[src/rtl/ram_arb_pkg.sv]
// Shared types and constants for the data-RAM arbiter and its clear sequencer.
package ram_arb_pkg;

  localparam int RAM_AW = 8;
  localparam int RAM_DW = 8;
  localparam logic [RAM_DW-1:0] CLR_VALUE = 8'h00;

  typedef enum logic {
    OWN_CPU = 1'b0,
    OWN_DBG = 1'b1
  } owner_e;

  typedef enum logic [1:0] {
    GNT_NONE,
    GNT_CLR,
    GNT_CPU,
    GNT_DBG
  } grant_e;

endpackage

[src/rtl/ram_clear_seq.sv]
// Clear sweep sequencer: walks every RAM address once after a start pulse,
// reporting busy until the last address has been written.
module ram_clear_seq
  import ram_arb_pkg::*;
(
  input  logic              clk,
  input  logic              reset,
  input  logic              start,
  output logic              busy,
  output logic [RAM_AW-1:0] addr
);

  logic              busy_q, busy_d;
  logic [RAM_AW-1:0] addr_q, addr_d;

  always_comb begin
    busy_d = busy_q;
    addr_d = addr_q;
    if (busy_q) begin
      // The address wraps to 0 on the same edge that ends the sweep.
      addr_d = addr_q + RAM_AW'(1);
      if (addr_q == '1) begin
        busy_d = 1'b0;
      end
    end else if (start) begin
      busy_d = 1'b1;
      addr_d = '0;
    end
  end

  always_ff @(posedge clk) begin
    if (reset) begin
      busy_q <= 1'b0;
      addr_q <= '0;
    end else begin
      busy_q <= busy_d;
      addr_q <= addr_d;
    end
  end

  assign busy = busy_q;
  assign addr = addr_q;

endmodule

[src/rtl/ram_arbiter.sv]
// Shares the single-port 256x8 data RAM between the CPU, the debug/loader port
// and the hardware clear engine, and routes read data back to its requester.
module ram_arbiter
  import ram_arb_pkg::*;
#(
  parameter int STARVE_MAX = 4
) (
  input  logic              Clock,
  input  logic              Reset,
  input  logic              cpu_req,
  input  logic              cpu_we,
  input  logic [RAM_AW-1:0] cpu_addr,
  input  logic [RAM_DW-1:0] cpu_wdata,
  output logic              cpu_gnt,
  output logic              cpu_stall,
  output logic              cpu_rvalid,
  output logic [RAM_DW-1:0] cpu_rdata,
  input  logic              dbg_req,
  input  logic              dbg_we,
  input  logic [RAM_AW-1:0] dbg_addr,
  input  logic [RAM_DW-1:0] dbg_wdata,
  output logic              dbg_gnt,
  output logic              dbg_rvalid,
  output logic [RAM_DW-1:0] dbg_rdata,
  input  logic              clr_start,
  output logic              clr_busy,
  output logic [RAM_AW-1:0] ram_addr,
  output logic [RAM_DW-1:0] ram_data,
  output logic              ram_wren,
  input  logic [RAM_DW-1:0] ram_q
);

  localparam logic [3:0] STARVE_LIM = 4'(STARVE_MAX);

  logic [RAM_AW-1:0] clr_addr;
  grant_e            gnt_sel;
  logic [3:0]        starve_q, starve_d;
  owner_e            owner_q, owner_d;
  logic              rd_q, rd_d;

  ram_clear_seq u_clear (
    .clk  (Clock),
    .reset(Reset),
    .start(clr_start),
    .busy (clr_busy),
    .addr (clr_addr)
  );

  always_comb begin
    gnt_sel = GNT_NONE;
    if (clr_busy) begin
      gnt_sel = GNT_CLR;
    end else if (dbg_req && (starve_q == STARVE_LIM)) begin
      gnt_sel = GNT_DBG;
    end else if (cpu_req) begin
      gnt_sel = GNT_CPU;
    end else if (dbg_req) begin
      gnt_sel = GNT_DBG;
    end
  end

  assign cpu_gnt   = (gnt_sel == GNT_CPU);
  assign dbg_gnt   = (gnt_sel == GNT_DBG);
  assign cpu_stall = cpu_req & ~cpu_gnt;

  always_comb begin
    ram_addr = cpu_addr;
    ram_data = '0;
    ram_wren = 1'b0;
    case (gnt_sel)
      GNT_CLR: begin
        ram_addr = clr_addr;
        ram_data = CLR_VALUE;
        ram_wren = 1'b1;
      end
      GNT_CPU: begin
        ram_addr = cpu_addr;
        ram_data = cpu_wdata;
        ram_wren = cpu_we;
      end
      GNT_DBG: begin
        ram_addr = dbg_addr;
        ram_data = dbg_wdata;
        ram_wren = dbg_we;
      end
      default: ;
    endcase
  end

  // Starvation count only advances while the debug port is actually waiting
  // behind a CPU grant; clear cycles freeze it.
  always_comb begin
    starve_d = starve_q;
    if (!clr_busy) begin
      if (!dbg_req || dbg_gnt) begin
        starve_d = '0;
      end else if (cpu_gnt) begin
        starve_d = starve_q + 4'd1;
      end
    end
  end

  always_comb begin
    rd_d    = 1'b0;
    owner_d = owner_q;
    if (cpu_gnt) begin
      owner_d = OWN_CPU;
      rd_d    = ~cpu_we;
    end else if (dbg_gnt) begin
      owner_d = OWN_DBG;
      rd_d    = ~dbg_we;
    end
  end

  always_ff @(posedge Clock) begin
    if (Reset) begin
      starve_q <= '0;
      owner_q  <= OWN_CPU;
      rd_q     <= 1'b0;
    end else begin
      starve_q <= starve_d;
      owner_q  <= owner_d;
      rd_q     <= rd_d;
    end
  end

  // Gating with Reset drops a read whose return cycle coincides with reset.
  assign cpu_rvalid = rd_q && (owner_q == OWN_CPU) && !Reset;
  assign dbg_rvalid = rd_q && (owner_q == OWN_DBG) && !Reset;
  assign cpu_rdata  = ram_q;
  assign dbg_rdata  = ram_q;

endmodule

[config.mk]
export PLATFORM = ihp-sg13g2
export DESIGN_NAME = ram_arbiter
export DESIGN_NICKNAME = d
export VERILOG_FILES = /design/src/rtl/ram_arb_pkg.sv /design/src/rtl/ram_clear_seq.sv /design/src/rtl/ram_arbiter.sv
export SDC_FILE = /design/constraint.sdc
export NUM_CORES = 1
export LEC_CHECK = 0
export ABC_AREA = 1
export BUFFER_PORTS_ARGS = -buffer_cell sg13g2_buf_4
export CAP_MARGIN = 20
export CORE_AREA = 24 24 92 95
export CTS_CLUSTER_DIAMETER = 50
export CTS_CLUSTER_SIZE = 7
export DETAILED_ROUTE_END_ITERATION = 16
export DIE_AREA = 0 0 116 119
export PLACE_DENSITY = 0.83
export SYNTH_ARGS = -nofsm -noshare
export SYNTH_HDL_FRONTEND = slang
export SYNTH_HIERARCHICAL = 1
export SYNTH_SLANG_ARGS = --single-unit
export TNS_END_PERCENT = 50
[constraint.sdc]
create_clock -name Clock -period 1.95 [get_ports Clock]
set_clock_uncertainty 0.05 [all_clocks]
set_input_delay 0.195 -clock Clock [delete_from_list [all_inputs] [get_ports Clock]]
set_output_delay 0.195 -clock Clock [all_outputs]
set_load 0.005 [all_outputs]
-- Word level (Yosys, flattened, before mapping)
Cells that the tools add are included.
- register bits: 15
- bits of input ports: 47
- logic and storage cells: 46
- $add $sub $neg: 2
- equality and inequality tests: 5
- mux-type cells: 16
- bitwise gates (word level): 6
- reduce and logical (&&, ||, !) cells: 12
- operators by type and width (cell ; count):
    $pmux W8 S2 ; 2
    $mux W8 ; 2
    $add A8 B1 Y8 const B ; 1
    $eq A8 B8 Y1 const B ; 1
    $mux W2 ; 4
    $mux W4 ; 2
    $logic_and A1 B1 Y1 ; 5
    $mux W1 ; 5
    $not A1 Y1 ; 5
    $add A4 B1 Y4 const B ; 1
    $eq A2 B2 Y1 const B ; 2
    $eq A4 B3 Y1 const B ; 1
    $reduce_bool A2 Y1 ; 2
    $pmux W1 S3 ; 1
    $eq A2 B1 Y1 const B ; 1
    $logic_not A1 Y1 ; 2
    $reduce_and A2 Y1 ; 1
    $reduce_or A2 Y1 ; 1
    $and A1 B1 Y1 ; 1
    $logic_or A1 B1 Y1 ; 1

-- Depth between registers and ports, before layout
Gate-level depths: netlist of run 1.
- word-level depth: 8
- gate-level depth with buffers: 8
- mapped depth without buffers: 7

-- Hierarchy
The synthesis of run 1 kept the hierarchy.
- by module, submodules not included (module ; times used ; cells an instance ; area an instance (sq um) ; sequential area each (sq um)):
    ram_arbiter ; 1 ; 127 ; 1286.4 ; 293.9
    ram_clear_seq ; 1 ; 57 ; 841.8 ; 440.9

-- Worst setup path after synthesis of run 1
No wires, ideal clock.
- path kind: register to output
- start point: register starve_q[2]
- end point: output ram_data[0]
- data arrival time: 0.693 ns
- required time: 1.705 ns
- slack: 1.012 ns
- stages on the path, launching flop included: 7
- path buffers: 0
- cells stage by stage: dfrbpq_1 -> inv_4 -> nor2_2 -> nand2_2 -> a21oi_2 -> nand2_2 -> o21ai_1
- longest elaborated chain between the ends: 6
- elaborated cells between the ends (all ways): 7
- those cells by class: eq/ne: 3; mux: 3; reduce/logical: 1
- ends and longest elaborated chain (what ; line ; text):
    from (decl) ; ram_arbiter.sv:37 ; logic [3:0] starve_q, starve_d;
    from (signal assigned) ; ram_arbiter.sv:121 ; starve_q <= starve_d;
    $eq A4 B3 Y1 (*) ; ram_arbiter.sv:53 ; end else if (dbg_req && (starve_q == STARVE_LIM)) begin
    $logic_and A1 B1 Y1 (*) ; ram_arbiter.sv:53 ;
    $mux W2 (*) ; ram_arbiter.sv:53 ;
    $mux W2 (*) ; ram_arbiter.sv:51 ; if (clr_busy) begin
    $eq A2 B2 Y1 ; ram_arbiter.sv:70 ; case (gnt_sel)
    $pmux W8 S2 (*) ; ram_arbiter.sv:70 ;
    to (decl) ; ram_arbiter.sv:28 ; output logic [RAM_DW-1:0] ram_data,
Every way passes the cells marked *; elsewhere a longest branch is shown, timed or not.

-- Worst setup path after layout of run 1
- start point: register starve_q[2]
- end point: output ram_addr[5]
- longest elaborated chain between the ends: 6
- elaborated cells between the ends (all ways): 7
- those cells by class: eq/ne: 3; mux: 3; reduce/logical: 1
- ends and longest elaborated chain (what ; line ; text):
    $eq A4 B3 Y1 (*) ; ram_arbiter.sv:53 ;
    $logic_and A1 B1 Y1 (*) ; ram_arbiter.sv:53 ;
    $mux W2 (*) ; ram_arbiter.sv:53 ;
    $mux W2 (*) ; ram_arbiter.sv:51 ;
    $eq A2 B2 Y1 or $eq A2 B1 Y1 (tied branches) ; ram_arbiter.sv:70 ;
    $pmux W8 S2 (*) ; ram_arbiter.sv:70 ;
    to (decl) ; ram_arbiter.sv:27 ; output logic [RAM_AW-1:0] ram_addr,
Marks and branches as above.

==> results of run 1 <==
==> logic make-up after synthesis <==
group | share of synthesized area [%]
simple gates | 35.5
flops | 34.5
other cells | 0.682
buf+inv | 14.7
xor+xnor | 1.36
compound gates | 13.3
==> power groups by stage <==
stage               logic [W]  clock network, W  registers [W]
global route         0.000164          0.000136       0.000428
CTS                  0.000152          0.000122       0.000428
finish               0.000150          0.000118       0.000429
floorplan           0.0000610                 0       0.000434
detailed placement   0.000151                 0       0.000434
global placement     0.000149                 0       0.000434
==> Yosys cell counts, types with 3 or more instances <==
cell | number | area (sq um)
nor2_1 | 13 | 94.3
a21oi_1 | 11 | 99.8
dfrbpq_1 | 15 | 735
a22oi_1 | 3 | 32.5
nand2_1 | 38 | 276
buf_1 | 17 | 123
nor3_1 | 3 | 27.2
inv_1 | 24 | 131
nor2_2 | 3 | 32.7
nand3_1 | 20 | 181
o21ai_1 | 15 | 136
nand4_1 | 3 | 32.7
nand2_2 | 3 | 32.7
==> sequential cells by signal (all words and copies together) (netlist names) <==
name,count
owner_q,1
rd_q,1
starve_q,4
u_clear/addr,8
u_clear/busy,1
==> stage by stage <==
step	utilization (%)	hold WS, ns	setup slack, ns	power (W)
floorplan	-	0.198	1.01	0.000495
global placement	64.9	0.242	0.727	0.000583
detailed placement	64.9	0.255	0.689	0.000585
CTS	66.0	0.107	0.479	0.000702
global route	66.0	0.0959	0.352	0.000729
finish	66.0	0.111	0.481	0.000696
==> metal layers <==
layer / vias to the layer above / GRT usage, % / wire length [um] / part of all wire [%]
Metal1: 707 / - / - / -
Metal2: 557 / 13.4 / 2790 / 51
Metal3: 15 / 9.00 / 2600 / 48
Metal4: 0 / 0.0345 / 83 / 1.5
Metal5: - / 0 / 0 / 0
==> how the worst max path moves through the flow <==
| stage | slack, ns | startpoint | cells after the start | endpoint |
|---|---|---|---|---|
| 6_report | 0.48 | starve_q[2] | 9 | ram_addr[5] |
| 5_1_grt | 0.35 | starve_q[2] | 9 | ram_addr[5] |
| 4_1_cts | 0.48 | starve_q[2] | 9 | ram_addr[5] |
| 3_5_place_dp | 0.69 | starve_q[2] | 9 | ram_addr[5] |
| 3_3_place_gp | 0.73 | starve_q[0] | 8 | ram_addr[7] |
| 2_1_floorplan | 1.01 | starve_q[2] | 6 | ram_data[0] |
==> worst max-delay path, stage by stage (launching register included) <==
cell and delay, ns:
dfrbpq_1 0.21, inv_4 0.04, nor2_2 0.06, nand2_2 0.06, a21oi_2 0.12, buf_1 0.19
nor2_2 0.12, nand2_1 0.05, nand3_1 0.09, buf_4 0.10
==> final cells by class <==
type,count,area [sq um]
Fill cell,274,1570
Multi-Input combinational cell,122,1070
Timing Repair Buffer,68,936
Sequential cell,15,735
Inverter,25,142
Tie cell,15,109
Clock buffer,5,45.4
Clock inverter,1,5.44
==> results.cfg, run 1 <==
[worst_setup_path]
startpoint_type = flop
path_class = reg -> out
ff2ff_path_depth = 4
critPathArrivalTime_ns = 1.22
cp.required_ns = 1.70
r2r_slack_ns = 0.90
setup.worst_path.end_class = primary output
r2r-end = u_clear/addr[2]
r2r_start = u_clear/busy
cp_max_fo = 8

[cts]
cts_tree = done
htree_num_levels = 2
cts-root-buf = buf_2
cts_buffers = 5
post_cts.repair.setup_buffers = 0
cts_hold_buf = 0
path_clk_slew_ns = 0.05
clock_latency_ns = 0.18
cts.sinks = 15
clk_path_buf_depth = 2
cts_resized = 0

[timing]
setup_viol = 0
max_freq_mhz = 681
worst-slew-pin-transition_ns = 0.326
post-route-period-util_pct = 75.3
rsz0062_at_grt = false
drv_fanout = 0
max_slew_margin_pct = 87.0
slew_violations = 0
final_hold_viol_count = 0
period_needed_ns = 1.47
fin_setup_tns_ns = 0

[drt]
wl_per_cell_um = 21.8
drt_iter0_drc = 87
dr.pass1.iters = 4
drc = 0
ant_nets = 0
routed_wl_mm = 5.48
via_per_inst = 5.10
num_vias = 1279

[grt]
antenna_found_initial = 0
grt_overflow = 0
grt_pass1_vias = 1252
grt_first_pass_wirelength_mm = 8.17
grt_start_max_net_pins = 9
grt_util_all_layers_pct = 5.48

[floorplan]
core_area_sq_mm = 0.00460
die_area_sq_mm = 0.0138
io_pins = 86
chipWidth_um = 116
start_util_pct = 46.2
rows = 18
tap-cell-count = 0
die_height_um = 119

[logic_synthesis]
syn_avg_cell_area_sq_um = 11.6
ys_seq_elements = 15
synth.distinct_cells = 24
yosysWarnings = 4
synth-main-ff-cell = dfrbpq_1
synthesis.area_sq_mm = 0.00213
seq_area_frac_synth_pct = 34.5
syn_inst = 184

[outcome]
status = finished, final reports clean

[cells_and_area]
drive_above_1_share_pct = 29.9
final_cells = 251
syn_to_final_growth_pct = 42.8
final_cell_mix = buf_4, nand2_1, inv_1, nand3_1
layout_commonest_cell = buf_4
nets = 299
diodes = 0
final_cell_area_sq_mm = 0.00304

[power_and_ir_drop]
switching_share_pct = 19.3
leakage_nw = 114
vdd_drop_max_v = 0.00388
powerDensity_mw_per_mm2 = 229
internal_power_w = 0.000562
pwr-share-seq_pct = 61.5
p_comb_share_pct = 21.5
power.switching_w = 0.000134
clock_power_share_pct = 16.9

[worst_hold_path]
min_delay_worst_endpoint = rd_q
hold_class = in -> reg
hold_depth = 2
min_from = Reset

[placed_design]
dp_cells = 245
dp_hpwl_mm = 4.81
gp_congestion = 0.609
dpl_cell_area_sq_mm = 0.00299
numPortBuffers = 61

[flow_run]
cap_viol_max_count = 0
No activity file was read; power rests on OpenSTA's default activity.
==> run 2, diff against run 1 <==
- CORE_AREA: 24 24 92 95 -> 24 24 94 97
- DIE_AREA: 0 0 116 119 -> 0 0 118 121
- PLACE_DENSITY: 0.83 -> 0.79
- clock period: 1.95 -> 1.5 ns (I/O delays scaled with it)
==> results.cfg, run 2 (synthesis results as in run 1) <==
[outcome]
status = finished, final reports clean

[drt]
ant_nets = 0
drt_iter0_drc = 66
via_per_inst = 5.09
num_vias = 1283
routed_wl_mm = 5.48
dr.pass1.iters = 4
wl_per_cell_um = 21.7
drc = 0

[flow_run]
cap_viol_max_count = 0

[grt]
grt_util_all_layers_pct = 5.42
grt_overflow = 0
grt_first_pass_wirelength_mm = 8.40
grt_pass1_vias = 1303
grt_start_max_net_pins = 9
antenna_found_initial = 0

[cells_and_area]
syn_to_final_growth_pct = 44.7
nets = 300
final_core_utilization_pct = 65.0
layout_commonest_cell = buf_4
drive_above_1_share_pct = 30.6
largest_reg_flops = 8
final_cell_mix = buf_4, nand2_1, inv_1, nand3_1
diodes = 0

[worst_setup_path]
ff2ff_path_depth = 5
cp_slowest_cell = dfrbpq_1
critPathArrivalTime_ns = 1.17
cp.required_ns = 1.30
crit_top_cell = nand2_2
r2r_start = u_clear/busy
path_cells = inv_4 > nor2_2 > nand2_2 > a21oi_2 > nand2_2 > buf_1 > o21ai_1 > buf_4
r2r-end = rd_q
r2r_slack_ns = 0.40
startpoint = starve_q[2]
setup.worst_path.end_class = primary output
path_class = reg -> out
startpoint_type = flop
max_stage_delay_ns = 0.21
cp_max_fo = 8

[floorplan]
io_pins = 86
die_area_sq_mm = 0.0143
core_area_sq_mm = 0.00474
tap-cell-count = 0
die_height_um = 121
start_util_pct = 44.9
rows = 18
chipWidth_um = 118

[timing]
slew_violations = 0
max_freq_mhz = 728
max_slew_margin_pct = 87.2
fin_setup_tns_ns = 0
period_needed_ns = 1.37
post-route-period-util_pct = 91.6
worst-slew-pin-transition_ns = 0.321
rsz0062_at_grt = false
drv_fanout = 0
final_hold_viol_count = 0
setup_viol = 0

[cts]
htree_num_levels = 2
cts_tree = done
path_clk_slew_ns = 0.04
post_cts.repair.setup_buffers = 0
cts_resized = 0
cts.sinks = 15
clock_latency_ns = 0.18
cts_buffers = 5
cts_hold_buf = 0
clk_path_buf_depth = 2
cts-root-buf = buf_4

[placed_design]
numPortBuffers = 61
gp_congestion = 0.562
dp_hpwl_mm = 4.66

[worst_hold_path]
min_from = Reset
hold_depth = 2
hold_class = in -> reg
min_delay_worst_endpoint = rd_q

[power_and_ir_drop]
leakage_nw = 122
powerDensity_mw_per_mm2 = 316
vdd_drop_max_v = 0.00272
==> run 2: worst max-delay path by stage <==
| stage | endpoint | cells after the start |
|---|---|---|
| global route | ram_data[7] | 6 |
| global placement | ram_data[3] | 8 |
| detailed placement | ram_data[6] | 8 |
| CTS | ram_data[6] | 8 |
| floorplan | ram_data[0] | 6 |
| finish | ram_data[6] | 8 |
==> run 2: layout make-up <==
class                   instances  area (sq um)
inverters                      25           142
repair buffers                 69           945
fillers                       269          1660
tie cells                      15           109
flip-flops and latches         15           735
multi-input cells             122          1070
clock inverters                 1          5.44
clock buffers                   5          72.6
==> run 2: routing by layer <==
layer   wire [um]  track usage [%]  vias up
Metal4         73                0        0
Metal1          -                -      711
Metal5          0                0        -
Metal2       3200             14.5      559
Metal3       2200             8.09       13
==> run 2: critical path, delay by kind of cell (launching register included) <==
kind            cells  cell delay, ns
buf+inv             3            0.32
compound gates      2            0.26
simple gates        3            0.21
flops               1            0.21
==> run 2: where the power goes <==
part	internal [W]	switching [W]
clock network	0.000124	0.0000931
registers	0.000552	0.00000632
logic	0.000113	0.0000844
total	0.000790	0.000184
==> run 2: metrics by stage <==
| step | hold WS, ns | worst slack [ns] | cells | power [W] | area, sq um |
|---|---|---|---|---|---|
| 2_1_floorplan | 0.153 | 0.607 | 197 | 0.000644 | 2220 |
| 3_3_place_gp | 0.238 | 0.344 | 246 | 0.000761 | 3000 |
| 3_5_place_dp | 0.246 | 0.324 | 246 | 0.000764 | 3000 |
| 4_1_cts | 0.0667 | 0.107 | 252 | 0.000980 | 3080 |
| 5_1_grt | 0.0699 | 0.00242 | 252 | 0.00102 | 3080 |
| 6_report | 0.0723 | 0.126 | 252 | 0.000973 | 3080 |
==> run 3, diff against run 2 <==
- CORE_AREA: 24 24 94 97 -> 24 24 95 98
- DIE_AREA: 0 0 118 121 -> 0 0 119 122
- PLACE_DENSITY: 0.79 -> 0.77
- SYNTH_HIERARCHICAL: 1 -> unset
==> results.cfg, run 3 <==
[logic_synthesis]
synthesis.area_sq_mm = 0.00217
ys_seq_elements = 15
yosysWarnings = 1
synth_most_common_cell = inv_1
synth_top_area_cell = dfrbpq_1
synth_common_cells = inv_1, nand2_1, buf_1
synth-main-ff-cell = dfrbpq_1
yosys-top-cells-area = dfrbpq_1, nand2_1, inv_1
syn_avg_cell_area_sq_um = 11.8
synth.top_cell.area_share_pct = 33.9
syn_inst = 184
synth.distinct_cells = 27
seq_area_frac_synth_pct = 33.9

[drt]
num_vias = 1238
wl_per_cell_um = 21.5
routed_wl_mm = 5.56
via_per_inst = 4.78
dr.pass1.iters = 4
drc = 0
ant_nets = 0
drt_iter0_drc = 84

[cells_and_area]
nFillCells = 272
drive_above_1_share_pct = 37.1
syn_to_final_growth_pct = 48.9
diodes = 0
final_cell_mix = buf_4, inv_1, nand2_1, nor2_1, tiehi
final_cell_area_sq_mm = 0.00323
nets = 307
layout_commonest_cell = buf_4
largest_reg_flops = 8
final_core_utilization_pct = 67.2

[power_and_ir_drop]
leakage_nw = 118
power.switching_w = 0.000193
powerDensity_mw_per_mm2 = 309
p_comb_share_pct = 21.5
pwr-share-seq_pct = 55.9
vdd_drop_max_v = 0.00897
clock_power_share_pct = 22.6
switching_share_pct = 19.3
internal_power_w = 0.000804

[worst_setup_path]
cp_max_fo = 8
ff2ff_path_depth = 9
critPathArrivalTime_ns = 1.23
startpoint_type = flop
path_class = reg -> out
r2r-end = owner_q
max_stage_delay_ns = 0.19
r2r_start = starve_q[3]
path_cells = inv_2 > nand3_1 > o21ai_1 > buf_2 > nand2_2 > inv_2 > buf_8 > a21oi_2 > nand2_2 > buf_4
cp_slowest_cell = dfrbpq_2
setup.worst_path.end_class = primary output
cp.required_ns = 1.30
r2r_slack_ns = 0.33

[timing]
final_hold_viol_count = 0
drv_fanout = 0
setup_viol = 0
worst-slew-pin-transition_ns = 0.173
rsz0062_at_grt = true
period_needed_ns = 1.43
post-route-period-util_pct = 95.3
fin_hold_ws_ns = 0.102
max_freq_mhz = 700
max_slew_margin_pct = 93.1
slew_violations = 0

[cts]
cts_buffers = 5
clk_path_buf_depth = 2
cts.sinks = 15
cts-root-buf = buf_4
path_clk_slew_ns = 0.03
clock_latency_ns = 0.19
htree_num_levels = 2
cts_tree = done

[flow_run]
cap_viol_max_count = 0

[floorplan]
start_util_pct = 45.1
die_area_sq_mm = 0.0145
rows = 18
core_area_sq_mm = 0.00480
chipWidth_um = 119
die_height_um = 122
tap-cell-count = 0
io_pins = 86

[worst_hold_path]
min_from = dbg_req
min_delay_worst_endpoint = starve_q[0]
hold_depth = 3
hold_class = in -> reg

[grt]
grt_first_pass_wirelength_mm = 8.36
metal2_usage_pct = 13.9
grt_use_metal3_pct = 8.69
grt_util_all_layers_pct = 5.49
grt_pass1_vias = 1283
grt_overflow = 0
grt_start_max_net_pins = 9
use_metal4_pct = 0.0670
busiest_layer = Metal2
antenna_found_initial = 0

[placed_design]
dp_hpwl_mm = 4.75
dpl_cell_area_sq_mm = 0.00305
gp_congestion = 0.569
numPortBuffers = 61

[outcome]
status = finished, final reports clean
-- run 3: kinds of logic after synthesis --
family | Yosys count | synth area share [%]
flops | 15 | 33.9
xor+xnor | 2 | 1.34
buf+inv | 53 | 16.9
simple gates | 84 | 33.2
compound gates | 29 | 14.3
other cells | 1 | 0.335
-- run 3: cell type report --
class                   count  area (sq um)  area share [%]
repair buffers             78          1080            33.4
multi-input cells         115          1060            32.8
flip-flops and latches     15           737            22.8
inverters                  30           167            5.17
tie cells                  15           109            3.37
clock buffers               5          72.6            2.25
clock inverters             1          5.44           0.169
-- run 3: routing by layer --
metal	routed length (um)	vias up
Metal2	3140	518
Metal1	-	708
Metal4	55	0
Metal3	2370	12
Metal5	0	-
-- run 3: critical path, delay by kind of cell, from the launching register on --
family / cells / cell delay (ns)
buf+inv: 5 / 0.44
simple gates: 3 / 0.23
flops: 1 / 0.19
compound gates: 2 / 0.19
-- run 3: what timing repair did --
item / CTS / global route
hold buffers: 0 / 0
setup buffers: 0 / 7
endpoints found under the setup margin: 0 / 18
resized for setup: 0 / 7
-- run 3: how the worst max path moves through the flow --
| stage | start | to | slack (ns) |
|---|---|---|---|
| 2_1_floorplan | starve_q[3] | ram_addr[0] | 0.47 |
| 3_3_place_gp | dbg_req | ram_data[0] | 0.22 |
| 3_5_place_dp | dbg_req | ram_data[0] | 0.19 |
| 4_1_cts | starve_q[3] | ram_data[0] | 0.009 |
| 5_1_grt | starve_q[3] | ram_data[5] | -0.07 |
| 6_report | starve_q[3] | ram_addr[3] | 0.07 |
-- run 3: stage by stage --
step / instances / setup WS [ns] / power [W] / TNS, ns
floorplan: 198 / 0.466 / 0.000651 / 0
global placement: 246 / 0.217 / 0.000768 / 0
detailed placement: 246 / 0.190 / 0.000770 / 0
CTS: 252 / 0.00861 / 0.000993 / 0
global route: 259 / -0.0729 / 0.00104 / -0.625
finish: 259 / 0.0709 / 0.000997 / 0
-- run 3: power by group through the flow --
stage / logic, W / clock network, W / registers [W]
finish: 0.000214 / 0.000225 / 0.000558
global route: 0.000235 / 0.000252 / 0.000558
CTS: 0.000207 / 0.000228 / 0.000557
detailed placement: 0.000206 / 0 / 0.000563
global placement: 0.000205 / 0 / 0.000563
floorplan: 0.0000902 / 0 / 0.000560
